--- src/rtl/gyro_motion_detector.sv ---
// Purpose : turns gyro angular-rate samples into a debounced one-cycle "mover" pulse
//           (magnitude threshold, N consecutive hits, then a cooldown window).
// Latency : mover rises 1 cycle after the sample_valid that carried the final hit.
// Backpres: none; samples are strobed in and simply ignored outside ARMED/COUNTING.
//
// Ports:
//   clk               system clock (50 MHz)
//   reset             synchronous, active-low; clears all state
//   enable_giroscopio block enable; low forces IDLE and flushes the hit count
//   sample_valid      one-cycle strobe qualifying sample_data
//   sample_data       signed angular rate (two's complement, DATA_W bits)
//   mover             one-cycle pulse on detected movement
//   moving            level, high from the fire cycle until the cooldown ends
//   mover_dir         (only with GYRO_DIRECTION_EN) 1 = positive rotation at last fire
//   hit_cnt           current consecutive-hit count
//
// Optional feature macro: GYRO_DIRECTION_EN -- consecutive hits must share sign and
// the sign of the firing run is reported on mover_dir.

module gyro_motion_detector #(
  parameter int DATA_W          = 16,
  parameter int THRESHOLD       = 2000,
  parameter int HIT_COUNT       = 3,
  parameter int COOLDOWN_CYCLES = 25000000,
  parameter int CNT_W           = 25
) (
  input  logic                     clk,
  input  logic                     reset,
  input  logic                     enable_giroscopio,
  input  logic                     sample_valid,
  input  logic signed [DATA_W-1:0] sample_data,
  output logic                     mover,
  output logic                     moving,
`ifdef GYRO_DIRECTION_EN
  output logic                     mover_dir,
`endif
  output logic [3:0]               hit_cnt
);

  localparam logic [2:0] S_IDLE     = 3'd0;
  localparam logic [2:0] S_ARMED    = 3'd1;
  localparam logic [2:0] S_COUNTING = 3'd2;
  localparam logic [2:0] S_FIRE     = 3'd3;
  localparam logic [2:0] S_COOLDOWN = 3'd4;

  localparam logic [DATA_W-1:0] THR_L   = DATA_W'(THRESHOLD);
  localparam logic [DATA_W-1:0] MIN_NEG = {1'b1, {(DATA_W-1){1'b0}}};
  localparam logic [DATA_W-1:0] MAX_POS = {1'b0, {(DATA_W-1){1'b1}}};
  localparam logic [DATA_W-1:0] ZERO_D  = '0;
  localparam logic [3:0]        HIT_L   = 4'(HIT_COUNT);
  // Loading COOLDOWN_CYCLES-1 makes the FIRE cycle plus the countdown span
  // exactly COOLDOWN_CYCLES+1 cycles of moving.
  localparam logic [CNT_W-1:0]  CD_LOAD = (COOLDOWN_CYCLES > 0) ?
                                          CNT_W'(COOLDOWN_CYCLES - 1) : '0;

  logic [2:0]        state_q,   state_d;
  logic [3:0]        hit_cnt_q, hit_cnt_d;
  logic              mover_q,   mover_d;
  logic              moving_q,  moving_d;
  logic [CNT_W-1:0]  cnt_q,     cnt_d;

  logic [DATA_W-1:0] sample_u;
  logic [DATA_W-1:0] mag;
  logic              hit;
  logic              same_run;
  logic [3:0]        hit_next;

`ifdef GYRO_DIRECTION_EN
  logic              run_dir_q,   run_dir_d;
  logic              mover_dir_q, mover_dir_d;
  logic              sample_pos;
`endif

  // Magnitude with saturation: the most negative code has no positive twin,
  // so it clamps to the largest positive value instead of wrapping.
  always_comb begin
    sample_u = sample_data;
    if (!sample_u[DATA_W-1]) begin
      mag = sample_u;
    end else if (sample_u == MIN_NEG) begin
      mag = MAX_POS;
    end else begin
      mag = ZERO_D - sample_u;
    end
    hit = (mag > THR_L);
  end

`ifdef GYRO_DIRECTION_EN
  // Zero is never a hit, so sign bit clear means a strictly positive rate.
  assign sample_pos = ~sample_data[DATA_W-1];
  assign same_run   = (sample_pos == run_dir_q);
`else
  assign same_run   = 1'b1;
`endif

  assign hit_next = hit_cnt_q + 4'd1;

  always_comb begin
    state_d   = state_q;
    hit_cnt_d = hit_cnt_q;
    mover_d   = 1'b0;
    moving_d  = moving_q;
    cnt_d     = cnt_q;
`ifdef GYRO_DIRECTION_EN
    run_dir_d   = run_dir_q;
    mover_dir_d = mover_dir_q;
`endif

    if (!enable_giroscopio) begin
      // Enable outranks samples: a final hit in this cycle is discarded too.
      state_d   = S_IDLE;
      hit_cnt_d = 4'd0;
      moving_d  = 1'b0;
      cnt_d     = '0;
    end else begin
      case (state_q)
        S_IDLE: begin
          state_d   = S_ARMED;
          hit_cnt_d = 4'd0;
          moving_d  = 1'b0;
        end

        S_ARMED: begin
          if (sample_valid && hit) begin
            hit_cnt_d = 4'd1;
`ifdef GYRO_DIRECTION_EN
            run_dir_d = sample_pos;
`endif
            if (HIT_L == 4'd1) begin
              state_d  = S_FIRE;
              mover_d  = 1'b1;
              moving_d = 1'b1;
`ifdef GYRO_DIRECTION_EN
              mover_dir_d = sample_pos;
`endif
            end else begin
              state_d = S_COUNTING;
            end
          end
        end

        S_COUNTING: begin
          if (sample_valid) begin
            if (!hit) begin
              hit_cnt_d = 4'd0;
              state_d   = S_ARMED;
            end else if (!same_run) begin
              // Opposite-sign hit starts a fresh run rather than clearing.
              hit_cnt_d = 4'd1;
`ifdef GYRO_DIRECTION_EN
              run_dir_d = sample_pos;
`endif
            end else begin
              hit_cnt_d = hit_next;
              if (hit_next == HIT_L) begin
                state_d  = S_FIRE;
                mover_d  = 1'b1;
                moving_d = 1'b1;
`ifdef GYRO_DIRECTION_EN
                mover_dir_d = run_dir_q;
`endif
              end
            end
          end
        end

        S_FIRE: begin
          hit_cnt_d = 4'd0;
          cnt_d     = CD_LOAD;
          moving_d  = 1'b1;
          state_d   = S_COOLDOWN;
        end

        S_COOLDOWN: begin
          // Samples are deliberately not looked at here.
          if (cnt_q == '0) begin
            state_d  = S_ARMED;
            moving_d = 1'b0;
          end else begin
            cnt_d = cnt_q - 1'b1;
          end
        end

        default: begin
          state_d   = S_IDLE;
          hit_cnt_d = 4'd0;
          moving_d  = 1'b0;
          cnt_d     = '0;
        end
      endcase
    end
  end

  always_ff @(posedge clk) begin
    if (!reset) begin
      state_q   <= S_IDLE;
      hit_cnt_q <= 4'd0;
      mover_q   <= 1'b0;
      moving_q  <= 1'b0;
      cnt_q     <= '0;
`ifdef GYRO_DIRECTION_EN
      run_dir_q   <= 1'b0;
      mover_dir_q <= 1'b0;
`endif
    end else begin
      state_q   <= state_d;
      hit_cnt_q <= hit_cnt_d;
      mover_q   <= mover_d;
      moving_q  <= moving_d;
      cnt_q     <= cnt_d;
`ifdef GYRO_DIRECTION_EN
      run_dir_q   <= run_dir_d;
      mover_dir_q <= mover_dir_d;
`endif
    end
  end

  assign mover   = mover_q;
  assign moving  = moving_q;
  assign hit_cnt = hit_cnt_q;
`ifdef GYRO_DIRECTION_EN
  assign mover_dir = mover_dir_q;
`endif

endmodule

--- config.mk ---
export PLATFORM = asap7
export DESIGN_NAME = gyro_motion_detector
export DESIGN_NICKNAME = d
export VERILOG_FILES = /design/src/rtl/gyro_motion_detector.sv
export SDC_FILE = /design/constraint.sdc
export NUM_CORES = 1
export LEC_CHECK = 0
export BUFFER_PORTS_ARGS = -buffer_cell BUFx2_ASAP7_75t_R
export CAP_MARGIN = 0
export CORE_MARGIN = 0.75
export CORE_UTILIZATION = 55
export CORNER = WC
export CTS_CLUSTER_DIAMETER = 30
export DETAILED_ROUTE_END_ITERATION = 8
export PLACE_DENSITY = 0.77
export SLEW_MARGIN = 20
export SYNTH_ARGS = -nofsm -noshare
export SYNTH_HDL_FRONTEND = slang
export SYNTH_SLANG_ARGS = --single-unit
--- constraint.sdc ---
# times in ps, capacitances in fF
create_clock -name clk -period 1160 [get_ports clk]
set_input_delay 58 -clock clk [delete_from_list [all_inputs] [get_ports clk]]
set_output_delay 58 -clock clk [all_outputs]
set_load 2 [all_outputs]
==> results of run 1 <==
layout make-up:
cell class | count | area [sq um] | share of cell area (%)
Clock buffer | 8 | 0.7582 | 2.020
Inverter | 20 | 0.8894 | 2.370
Multi-Input combinational cell | 207 | 22.28 | 59.36
Sequential cell | 34 | 9.914 | 26.42
Tap cell | 56 | 1.633 | 4.351
Timing Repair Buffer | 27 | 2.056 | 5.478
synthesized netlist by cell type, types with 2 or more instances:
master,number,share of area [%]
DFFHQNx1,34,29
AO21x1,25,6.4
AND3x1,24,6.2
NAND2x1,22,5.7
INVx1,19,2.4
OA21x2,19,5.7
AND2x2,17,4.4
AOI21x1,15,5.1
AND4x1,13,3.9
NOR2x1,9,2.3
OR3x1,8,2.1
BUFx2,6,1.3
OA211x2,6,2.1
AND5x1,5,1.7
AO221x1,4,1.7
OA31x2,4,2.6
OR2x2,4,1.0
OAI21x1,3,1.0
OR4x1,3,0.90
AO221x2,2,0.94
AO31x2,2,1.4
AO32x1,2,0.69
AOI211x1,2,1.0
NAND3x1,2,0.94
NOR3x1,2,0.94
OA22x2,2,0.86
OAI22x1,2,0.86
XNOR2x2,2,0.94
metal layers:
metal / vias up / routed length (microns) / global-route usage (%)
M1: 1051 / - / -
M2: 1403 / 250 / 20.83
M3: 163 / 316 / 18.41
M4: 18 / 52 / 2.393
M5: 0 / 12 / 2.260
M6: 0 / 0 / 0
M7: - / 0 / 0
worst max-delay path: stages, from the launching register on:
cell	delay (ps)
DFFHQNx1	113
AND4x1	80
AND5x2	78
AND5x1	75
AO31x2	38
OA21x2	33
OA21x2	32
per-stage QoR:
| stage | instance area, sq um | std cells | utilization, % | setup WS, ps | hold WS [ps] |
|---|---|---|---|---|---|
| finish | 37.53 | 352 | 63.40 | 693.2 | 8.785 |
| floorplan | 33.99 | 271 | - | 723.3 | 60.86 |
| global route | 37.53 | 352 | 63.40 | 682.2 | 3.086 |
| detailed placement | 36.54 | 342 | 61.72 | 701.5 | 98.45 |
| global placement | 36.54 | 342 | 61.72 | 701.0 | 99.63 |
| CTS | 37.30 | 350 | 63.00 | 697.3 | 7.103 |
power by group through the flow:
stage / registers (mW) / logic, mW / clock network [mW]
after floorplan: 0.0290 / 0.00583 / 0
after global placement: 0.0290 / 0.00731 / 0
after detailed placement: 0.0290 / 0.00734 / 0
after CTS: 0.0278 / 0.00736 / 0.0174
after global routing: 0.0279 / 0.00788 / 0.0182
final: 0.0278 / 0.00758 / 0.0174
how the worst min path moves through the flow:
stage / from / end / slack, ps / cells past startpoint
finish: sample_valid / mover / 9 / 2
global route: sample_valid / mover / 3 / 2
CTS: sample_valid / mover / 7 / 2
detailed placement: cnt_q[7] / cnt_q[7] / 98 / 2
global placement: sample_valid / mover / 100 / 2
floorplan: sample_valid / mover / 61 / 1
flip-flops by register name (all words and copies together) (netlist names):
name / count
moving: 1
state_q: 3
mover: 1
cnt_q: 25
hit_cnt: 4
cells by family after synthesis:
family / count (synthesis) / share of synthesized area [%]
XOR/XNOR: 2 / 0.9438
flip-flops: 34 / 29.17
AND/OR/NAND/NOR: 113 / 32.09
AO/OA/AOI/OAI: 91 / 32.13
buffers and inverters: 30 / 5.277
adder cells (fa/ha/maj): 1 / 0.3861
==> results.toml, run 1 <==
[run_status]
status = "complete, no violations"

[critical_path]
rr_startpoint = "cnt_q[9]"
cp-endpoint = "cnt_q[21]"
critPathLaunchType = "flop"
end_kind = "flop"
reg2regPathDepth = 6
r2r_setup_slack_ps = 693
path_class = "reg2reg"
cp.required_ps = 1220
cp.arrival_ps = 526
crit_path_start = "cnt_q[9]"
path_max_fanout = 6
r2r_end = "cnt_q[21]"

[place]
place_congestion = 0.5687
io_buffer_count = 25
hpwl_microns = 451.9

[sta]
layout_min_cycle_time_ps = 466.8
grt_setup_unrepaired = "false"
tightest_slew_ps = 187.4
maxSlewViolCount = 0
finalSetupTns_ps = 0
fmax_mhz = 2142
fin_crit_sh_pct = 40.24
finalHoldViolCount = 0
finalSetupViolations = 0
fin_skew_ps = 9.260
slew_headroom_pct = 41.44

[drt]
vias_per_cell = 7.486
ant_nets = 0
wl_microns = 632
vias = 2635
first_pass_iters = 4
drc = 0
wl_per_cell_microns = 1.795
first_iter_violations = 52

[global_routing]
grt_pass1_wl_microns = 1031
grt_overflow = 0
first_global_vias = 2300
track_usage_pct = 9.079
grt_max_degree = 23

[logic_synthesis]
syn_area_per_cell_sq_um = 0.1254
synth_warnings = 1
ys_seq_elements = 34
synthCells = 271
syn-cell-area_sq_um = 33.99
ys_types = 41
synth_seq_area_share_pct = 29.17
syn-num-nets = 291
async_reset_ff_share_pct = 0
synthFlopType = "DFFHQNx1"

[final_layout]
antenna_cells = 0
fin_nets = 315
drive_above_1_share_pct = 33.78
final_common_cell = "DFFHQNx1"
final_cell_mix = "34 x DFFHQNx1, 31 x BUFx2, 25 x AO21x1"
nFillCells = 319
syn2layout_area_growth_pct = 10.42

[power_and_ir_drop]
leakagePower_nw = 541.1
power_mw = 0.05283
ir_drop_v = 0.0004539
power.internal_mw = 0.03896
p_per_area_mw_per_mm2 = 1408
netSwitchingPower_mw = 0.01332
combPwrFrac_pct = 14.3
power.clock.fraction_pct = 33.0
p_sw_share_pct = 25.22
seqPwrFrac_pct = 52.7

[floorplan]
core_area_sq_um = 59.19
die_y_microns = 9.360
num_rows = 28
dieArea_sq_um = 87.61
ios = 26
die_w_microns = 9.360
initial_utilization_pct = 57.41

[clock_network]
cts_setup_buffers = 0
clk_pin_slew_worst_paths_ps = 50
cts_resized = 0
cts_tree = "done"
htree_levels = 2
cts_buffer_depth = 2
cts_buffers = 5
ctsHoldBuffers = 0
cts_sinks = 34
cts-root-buf = "BUFx2"
insertion_delay_ps = 79

[hold_path]
hp-class = "in2reg"

[flow_run]
max-cap-violations = 0
(Power assumes the default switching activity.)
==> inputs of run 2 (changes only) <==
- clock period: 1160 -> 465 ps (I/O delays scaled with it)
==> run 2 against run 1 <==
Net effect: flip-flop and latch count unchanged; sequential share of layout area is 1.1 points lower; core utilization increased by 2.6 points; maximum frequency up 5.1%; non-clock buffer count increased by 20; combinational power rose to 2.5 times the previous value; register-to-register slack lost 670 ps; critical path depth did not move.
==> results.toml, run 2 (synthesis results as in run 1) <==
[sta]
fmax_mhz = 2252
maxSlewViolCount = 0
tightest_slew_ps = 118.4
slew_headroom_pct = 63.01
finalHoldViolCount = 0
layout_min_cycle_time_ps = 444.1
finalSetupTns_ps = 0
finalSetupViolations = 0
fin_crit_sh_pct = 95.51
grt_setup_unrepaired = "false"
fin_skew_ps = 7.505

[clock_network]
cts_buffers = 5
cts_buffer_depth = 2
cts-root-buf = "BUFx2"
htree_levels = 2
insertion_delay_ps = 77
cts_sinks = 34
cts_tree = "done"
cts_resized = 0
clk_pin_slew_worst_paths_ps = 52

[hold_path]
hp-class = "in2reg"
hold_path_depth = 4
min_to = "state_q[1]"
hp-start = "enable_giroscopio"

[floorplan]
die_w_microns = 9.360
core_area_sq_um = 59.19
die_y_microns = 9.360
dieArea_sq_um = 87.61
num_rows = 28
ios = 26
initial_utilization_pct = 57.41

[critical_path]
r2r_setup_slack_ps = 21
end_kind = "flop"
cp_cell_sequence = "AND4x1 -> AND2x2 -> NAND3x1 -> AND2x4 -> AND4x1 -> OA31x2"
critPathLaunchType = "flop"
reg2regPathDepth = 6
path_delay_family = "simple AND/OR/NAND/NOR gates"
critPathSlowestCell = "DFFHQNx1"
cp.arrival_ps = 501
r2r_end = "cnt_q[12]"
crit_path_frequent_cell = "AND4x1"
path_class = "reg2reg"
critPathBufInv = 0
cp.required_ps = 522
rr_startpoint = "cnt_q[3]"
max_stage_delay_ps = 101
path_max_fanout = 22

[drt]
first_iter_violations = 58
wl_microns = 667
drt-m2-wl_microns = 265
vias_per_cell = 7.320
ant_nets = 0
drc = 0
first_pass_iters = 4
vias = 2723
wl_m3_microns = 332
wl_m4_microns = 53
wl_per_cell_microns = 1.793

[place]
place_area_sq_um = 37.70
hpwl_microns = 488.1
place_inst = 357
io_buffer_count = 25
place_congestion = 0.5770

[final_layout]
syn2layout_area_growth_pct = 15.02
fin_area_sq_um = 39.09
drive_above_1_share_pct = 37.97
final_common_cell = "BUFx2"
final_cell_mix = "50 x BUFx2, 34 x DFFHQNx1, 25 x AO21x1"
fin_nets = 335
stdcell_count = 372
antenna_cells = 0
largest_register_ffs = 25
top_register = "cnt_q"

[global_routing]
first_global_vias = 2505
grt_overflow = 0
track_usage_pct = 9.464
grt_max_degree = 23
grt_pass1_wl_microns = 1084

[power_and_ir_drop]
ir_drop_v = 0.001222
leakagePower_nw = 573.6
p_per_area_mw_per_mm2 = 3374
power_mw = 0.1319

[flow_run]
max-cap-violations = 0

[run_status]
status = "complete, no violations"
==> run 2: changes by cell type in the layout (fill, tap and decap cells not counted), sizes merged <==
cell and delta:
BUF +20
==> run 2: worst max-delay path by stage <==
stage,from,to,cells past startpoint,slack [ps]
4_1_cts,cnt_q[3],cnt_q[12],6,24
6_report,cnt_q[3],cnt_q[12],6,21
3_3_place_gp,cnt_q[23],cnt_q[20],6,33
3_5_place_dp,cnt_q[23],cnt_q[20],6,32
2_1_floorplan,cnt_q[9],cnt_q[21],6,28
5_1_grt,cnt_q[3],cnt_q[8],6,6
==> run 2: worst reg2reg max path: stages (launching register included) <==
cell	delay (ps)
DFFHQNx1	101
AND4x1	54
AND2x2	61
NAND3x1	38
AND2x4	66
AND4x1	63
OA31x2	41
==> run 2: per-stage QoR <==
| step | util [%] | setup slack [ps] | hold slack (ps) |
|---|---|---|---|
| final | 66.03 | 20.88 | 18.83 |
| after global routing | 66.03 | 5.914 | 16.31 |
| after CTS | 65.22 | 24.49 | 24.65 |
| after detailed placement | 63.69 | 32.29 | 65.05 |
| after global placement | 63.69 | 32.78 | 64.78 |
| after floorplan | - | 28.32 | 26.11 |
==> run 2: metal layers <==
metal / track usage (%) / part of all wire (%) / vias to the layer above
M5: 2.310 / 2.4 / 0
M1: - / - / 1091
M2: 21.25 / 40 / 1478
M6: 0 / 0 / 0
M7: 0 / 0 / -
M4: 2.487 / 7.9 / 17
M3: 19.60 / 50 / 137
==> run 2: power breakdown <==
part	total (mW)	switching, mW	internal [mW]
Combinational	0.0193	0.00959	0.00923
Sequential	0.0691	0.000702	0.0684
Clock	0.0434	0.0231	0.0203
Total	0.132	0.0334	0.0979
==> run 2: what timing repair did <==
action,4_1_cts,5_1_grt
hold buffers,2,3
hold endpoints to repair,1,3
setup buffers,0,0
==> run 2: layout make-up <==
type	count	area, sq um
repair buffers	47	3.616
flip-flops and latches	34	9.914
clock buffers	8	0.7582
fillers	358	20.11
multi-input cells	207	22.28
well taps	56	1.633
inverters	20	0.8894
==> inputs of run 3 (changes only) <==
- MAX_ROUTING_LAYER: unset -> M5
- clock period: 465 -> 450 ps (I/O delays scaled with it)
==> run 3 against run 2 <==
Net effect: register-to-register slack lost 3 ps; flip-flop and latch count stayed put; clock power grew 43%; count of clock-buffer cells in the layout is the same; sequential share of layout area decreased by 0.45 points; die area stayed put; highest routed layer unchanged.
==> results.toml, run 3 (synthesis results as in run 1) <==
[critical_path]
critPathSlowestCell = "DFFHQNx1"
critPathBufInv = 0
reg2regPathDepth = 6
cp.arrival_ps = 490
cp_cell_sequence = "AND4x2 -> AND2x2 -> AO31x2 -> NAND2x1 -> AO21x1 -> AOI21x1"
r2r_end = "cnt_q[17]"
critPathLaunchType = "flop"
path_class = "reg2reg"
cp.required_ps = 508
path_max_fanout = 10
max_stage_delay_ps = 100
r2r_setup_slack_ps = 18
end_kind = "flop"
path_delay_family = "simple AND/OR/NAND/NOR gates"
rr_startpoint = "cnt_q[5]"

[place]
place_congestion = 0.6100
dp_slack_ps = 19.91
place_area_sq_um = 38.26
hpwl_microns = 503.8
io_buffer_count = 25

[sta]
finalHoldViolCount = 0
holdWs_ps = 14.13
finalSetupViolations = 0
layout_min_cycle_time_ps = 431.7
slew_headroom_pct = 62.92
fin_crit_sh_pct = 95.94
setup_slack_ps = 18.27
finalSetupTns_ps = 0
fmax_mhz = 2316
tightest_slew_ps = 118.7
maxSlewViolCount = 0
fin_skew_ps = 9.185
grt_setup_unrepaired = "false"

[global_routing]
use_m3_pct = 20.11
first_global_vias = 2535
grtUsagem2_pct = 21.41
grt_max_degree = 23
track_usage_pct = 12.35
m4_usage_pct = 2.112
grt_pass1_wl_microns = 1085
grt_overflow = 0
busiest_layer = "M2"

[floorplan]
num_rows = 28
core_area_sq_um = 59.19
initial_utilization_pct = 57.41
ios = 26
die_y_microns = 9.360
dieArea_sq_um = 87.61
die_w_microns = 9.360

[clock_network]
cts-root-buf = "BUFx2"
cts_buffers = 5
cts_sinks = 34
clk_pin_slew_worst_paths_ps = 56
cts_buffer_depth = 2
insertion_delay_ps = 80
cts_tree = "done"
htree_levels = 2

[power_and_ir_drop]
p_per_area_mw_per_mm2 = 3869
ir_drop_v = 0.001693
leakagePower_nw = 591.2
power_mw = 0.1540

[hold_path]
hp-class = "in2reg"
min_to = "state_q[1]"
hold_path_depth = 4
hp-start = "enable_giroscopio"

[final_layout]
top_register = "cnt_q"
fin_nets = 340
fin_area_sq_um = 39.79
syn2layout_area_growth_pct = 17.07
final_common_cell = "BUFx2"
largest_register_ffs = 25
final_cell_mix = "55 x BUFx2, 34 x DFFHQNx1, 25 x AO21x1"
drive_above_1_share_pct = 39.25
antenna_cells = 0

[drt]
vias_per_cell = 7.310
wl_microns = 666
first_iter_violations = 66
wl_per_cell_microns = 1.767
ant_nets = 0
first_pass_iters = 3
drc = 0
vias = 2756

[run_status]
status = "complete, no violations"

[flow_run]
max-cap-violations = 0
## run 3: cell types whose count changed in the layout (fill, tap and decap cells not counted)
cell and delta:
AND4x2 +1, AND2x6 +1, AND2x4 -1, BUFx24 +1, BUFx6f -1, BUFx2 +5
AND4x1 -1
## run 3: stage by stage
step	std cells	util [%]
after global placement	362	64.19
after detailed placement	364	64.63
after CTS	377	67.14
after floorplan	271	-
final	377	67.22
after global routing	377	67.22
## run 3: area by class of cell
cell class	instances	area [sq um]
multi-input combinational	207	22.32
clock buffer	8	1.123
timing repair buffer	52	3.907
sequential	34	9.914
inverter	20	0.8894
fill	327	19.41
tap	56	1.633
## run 3: layer usage
layer	wire [microns]	part of all wire, %
M3	342	51
M5	9	1.4
M7	0	0
M4	59	8.9
M6	0	0
M2	254	38
## run 3: how the worst max path moves through the flow
stage | from | to | slack, ps | cells past startpoint
final | cnt_q[5] | cnt_q[17] | 18 | 6
after global routing | cnt_q[5] | cnt_q[20] | 5 | 6
after CTS | cnt_q[4] | cnt_q[12] | 10 | 6
after detailed placement | cnt_q[5] | cnt_q[3] | 20 | 6
after global placement | cnt_q[23] | cnt_q[20] | 27 | 6
after floorplan | cnt_q[9] | cnt_q[21] | 13 | 6
## run 3: power breakdown
part	switching, mW	internal [mW]
Clock	0.0254	0.0367
Sequential	0.000734	0.0706
Combinational	0.0100	0.00983
Total	0.0362	0.117
## run 3: what timing repair did
| item | 4_1_cts | 5_1_grt |
|---|---|---|
| endpoints found under the setup margin | 0 | 9 |
| gates resized for setup | 0 | 2 |
| endpoints found under the hold margin | 4 | 0 |
| setup buffers | 0 | 0 |
| hold buffers | 5 | 0 |
## run 3: worst reg2reg max path, delay by kind of cell (launching register included)
family	cells	stage delay, ps
flip-flops	1	100
AO/OA/AOI/OAI	3	129
AND/OR/NAND/NOR	3	182
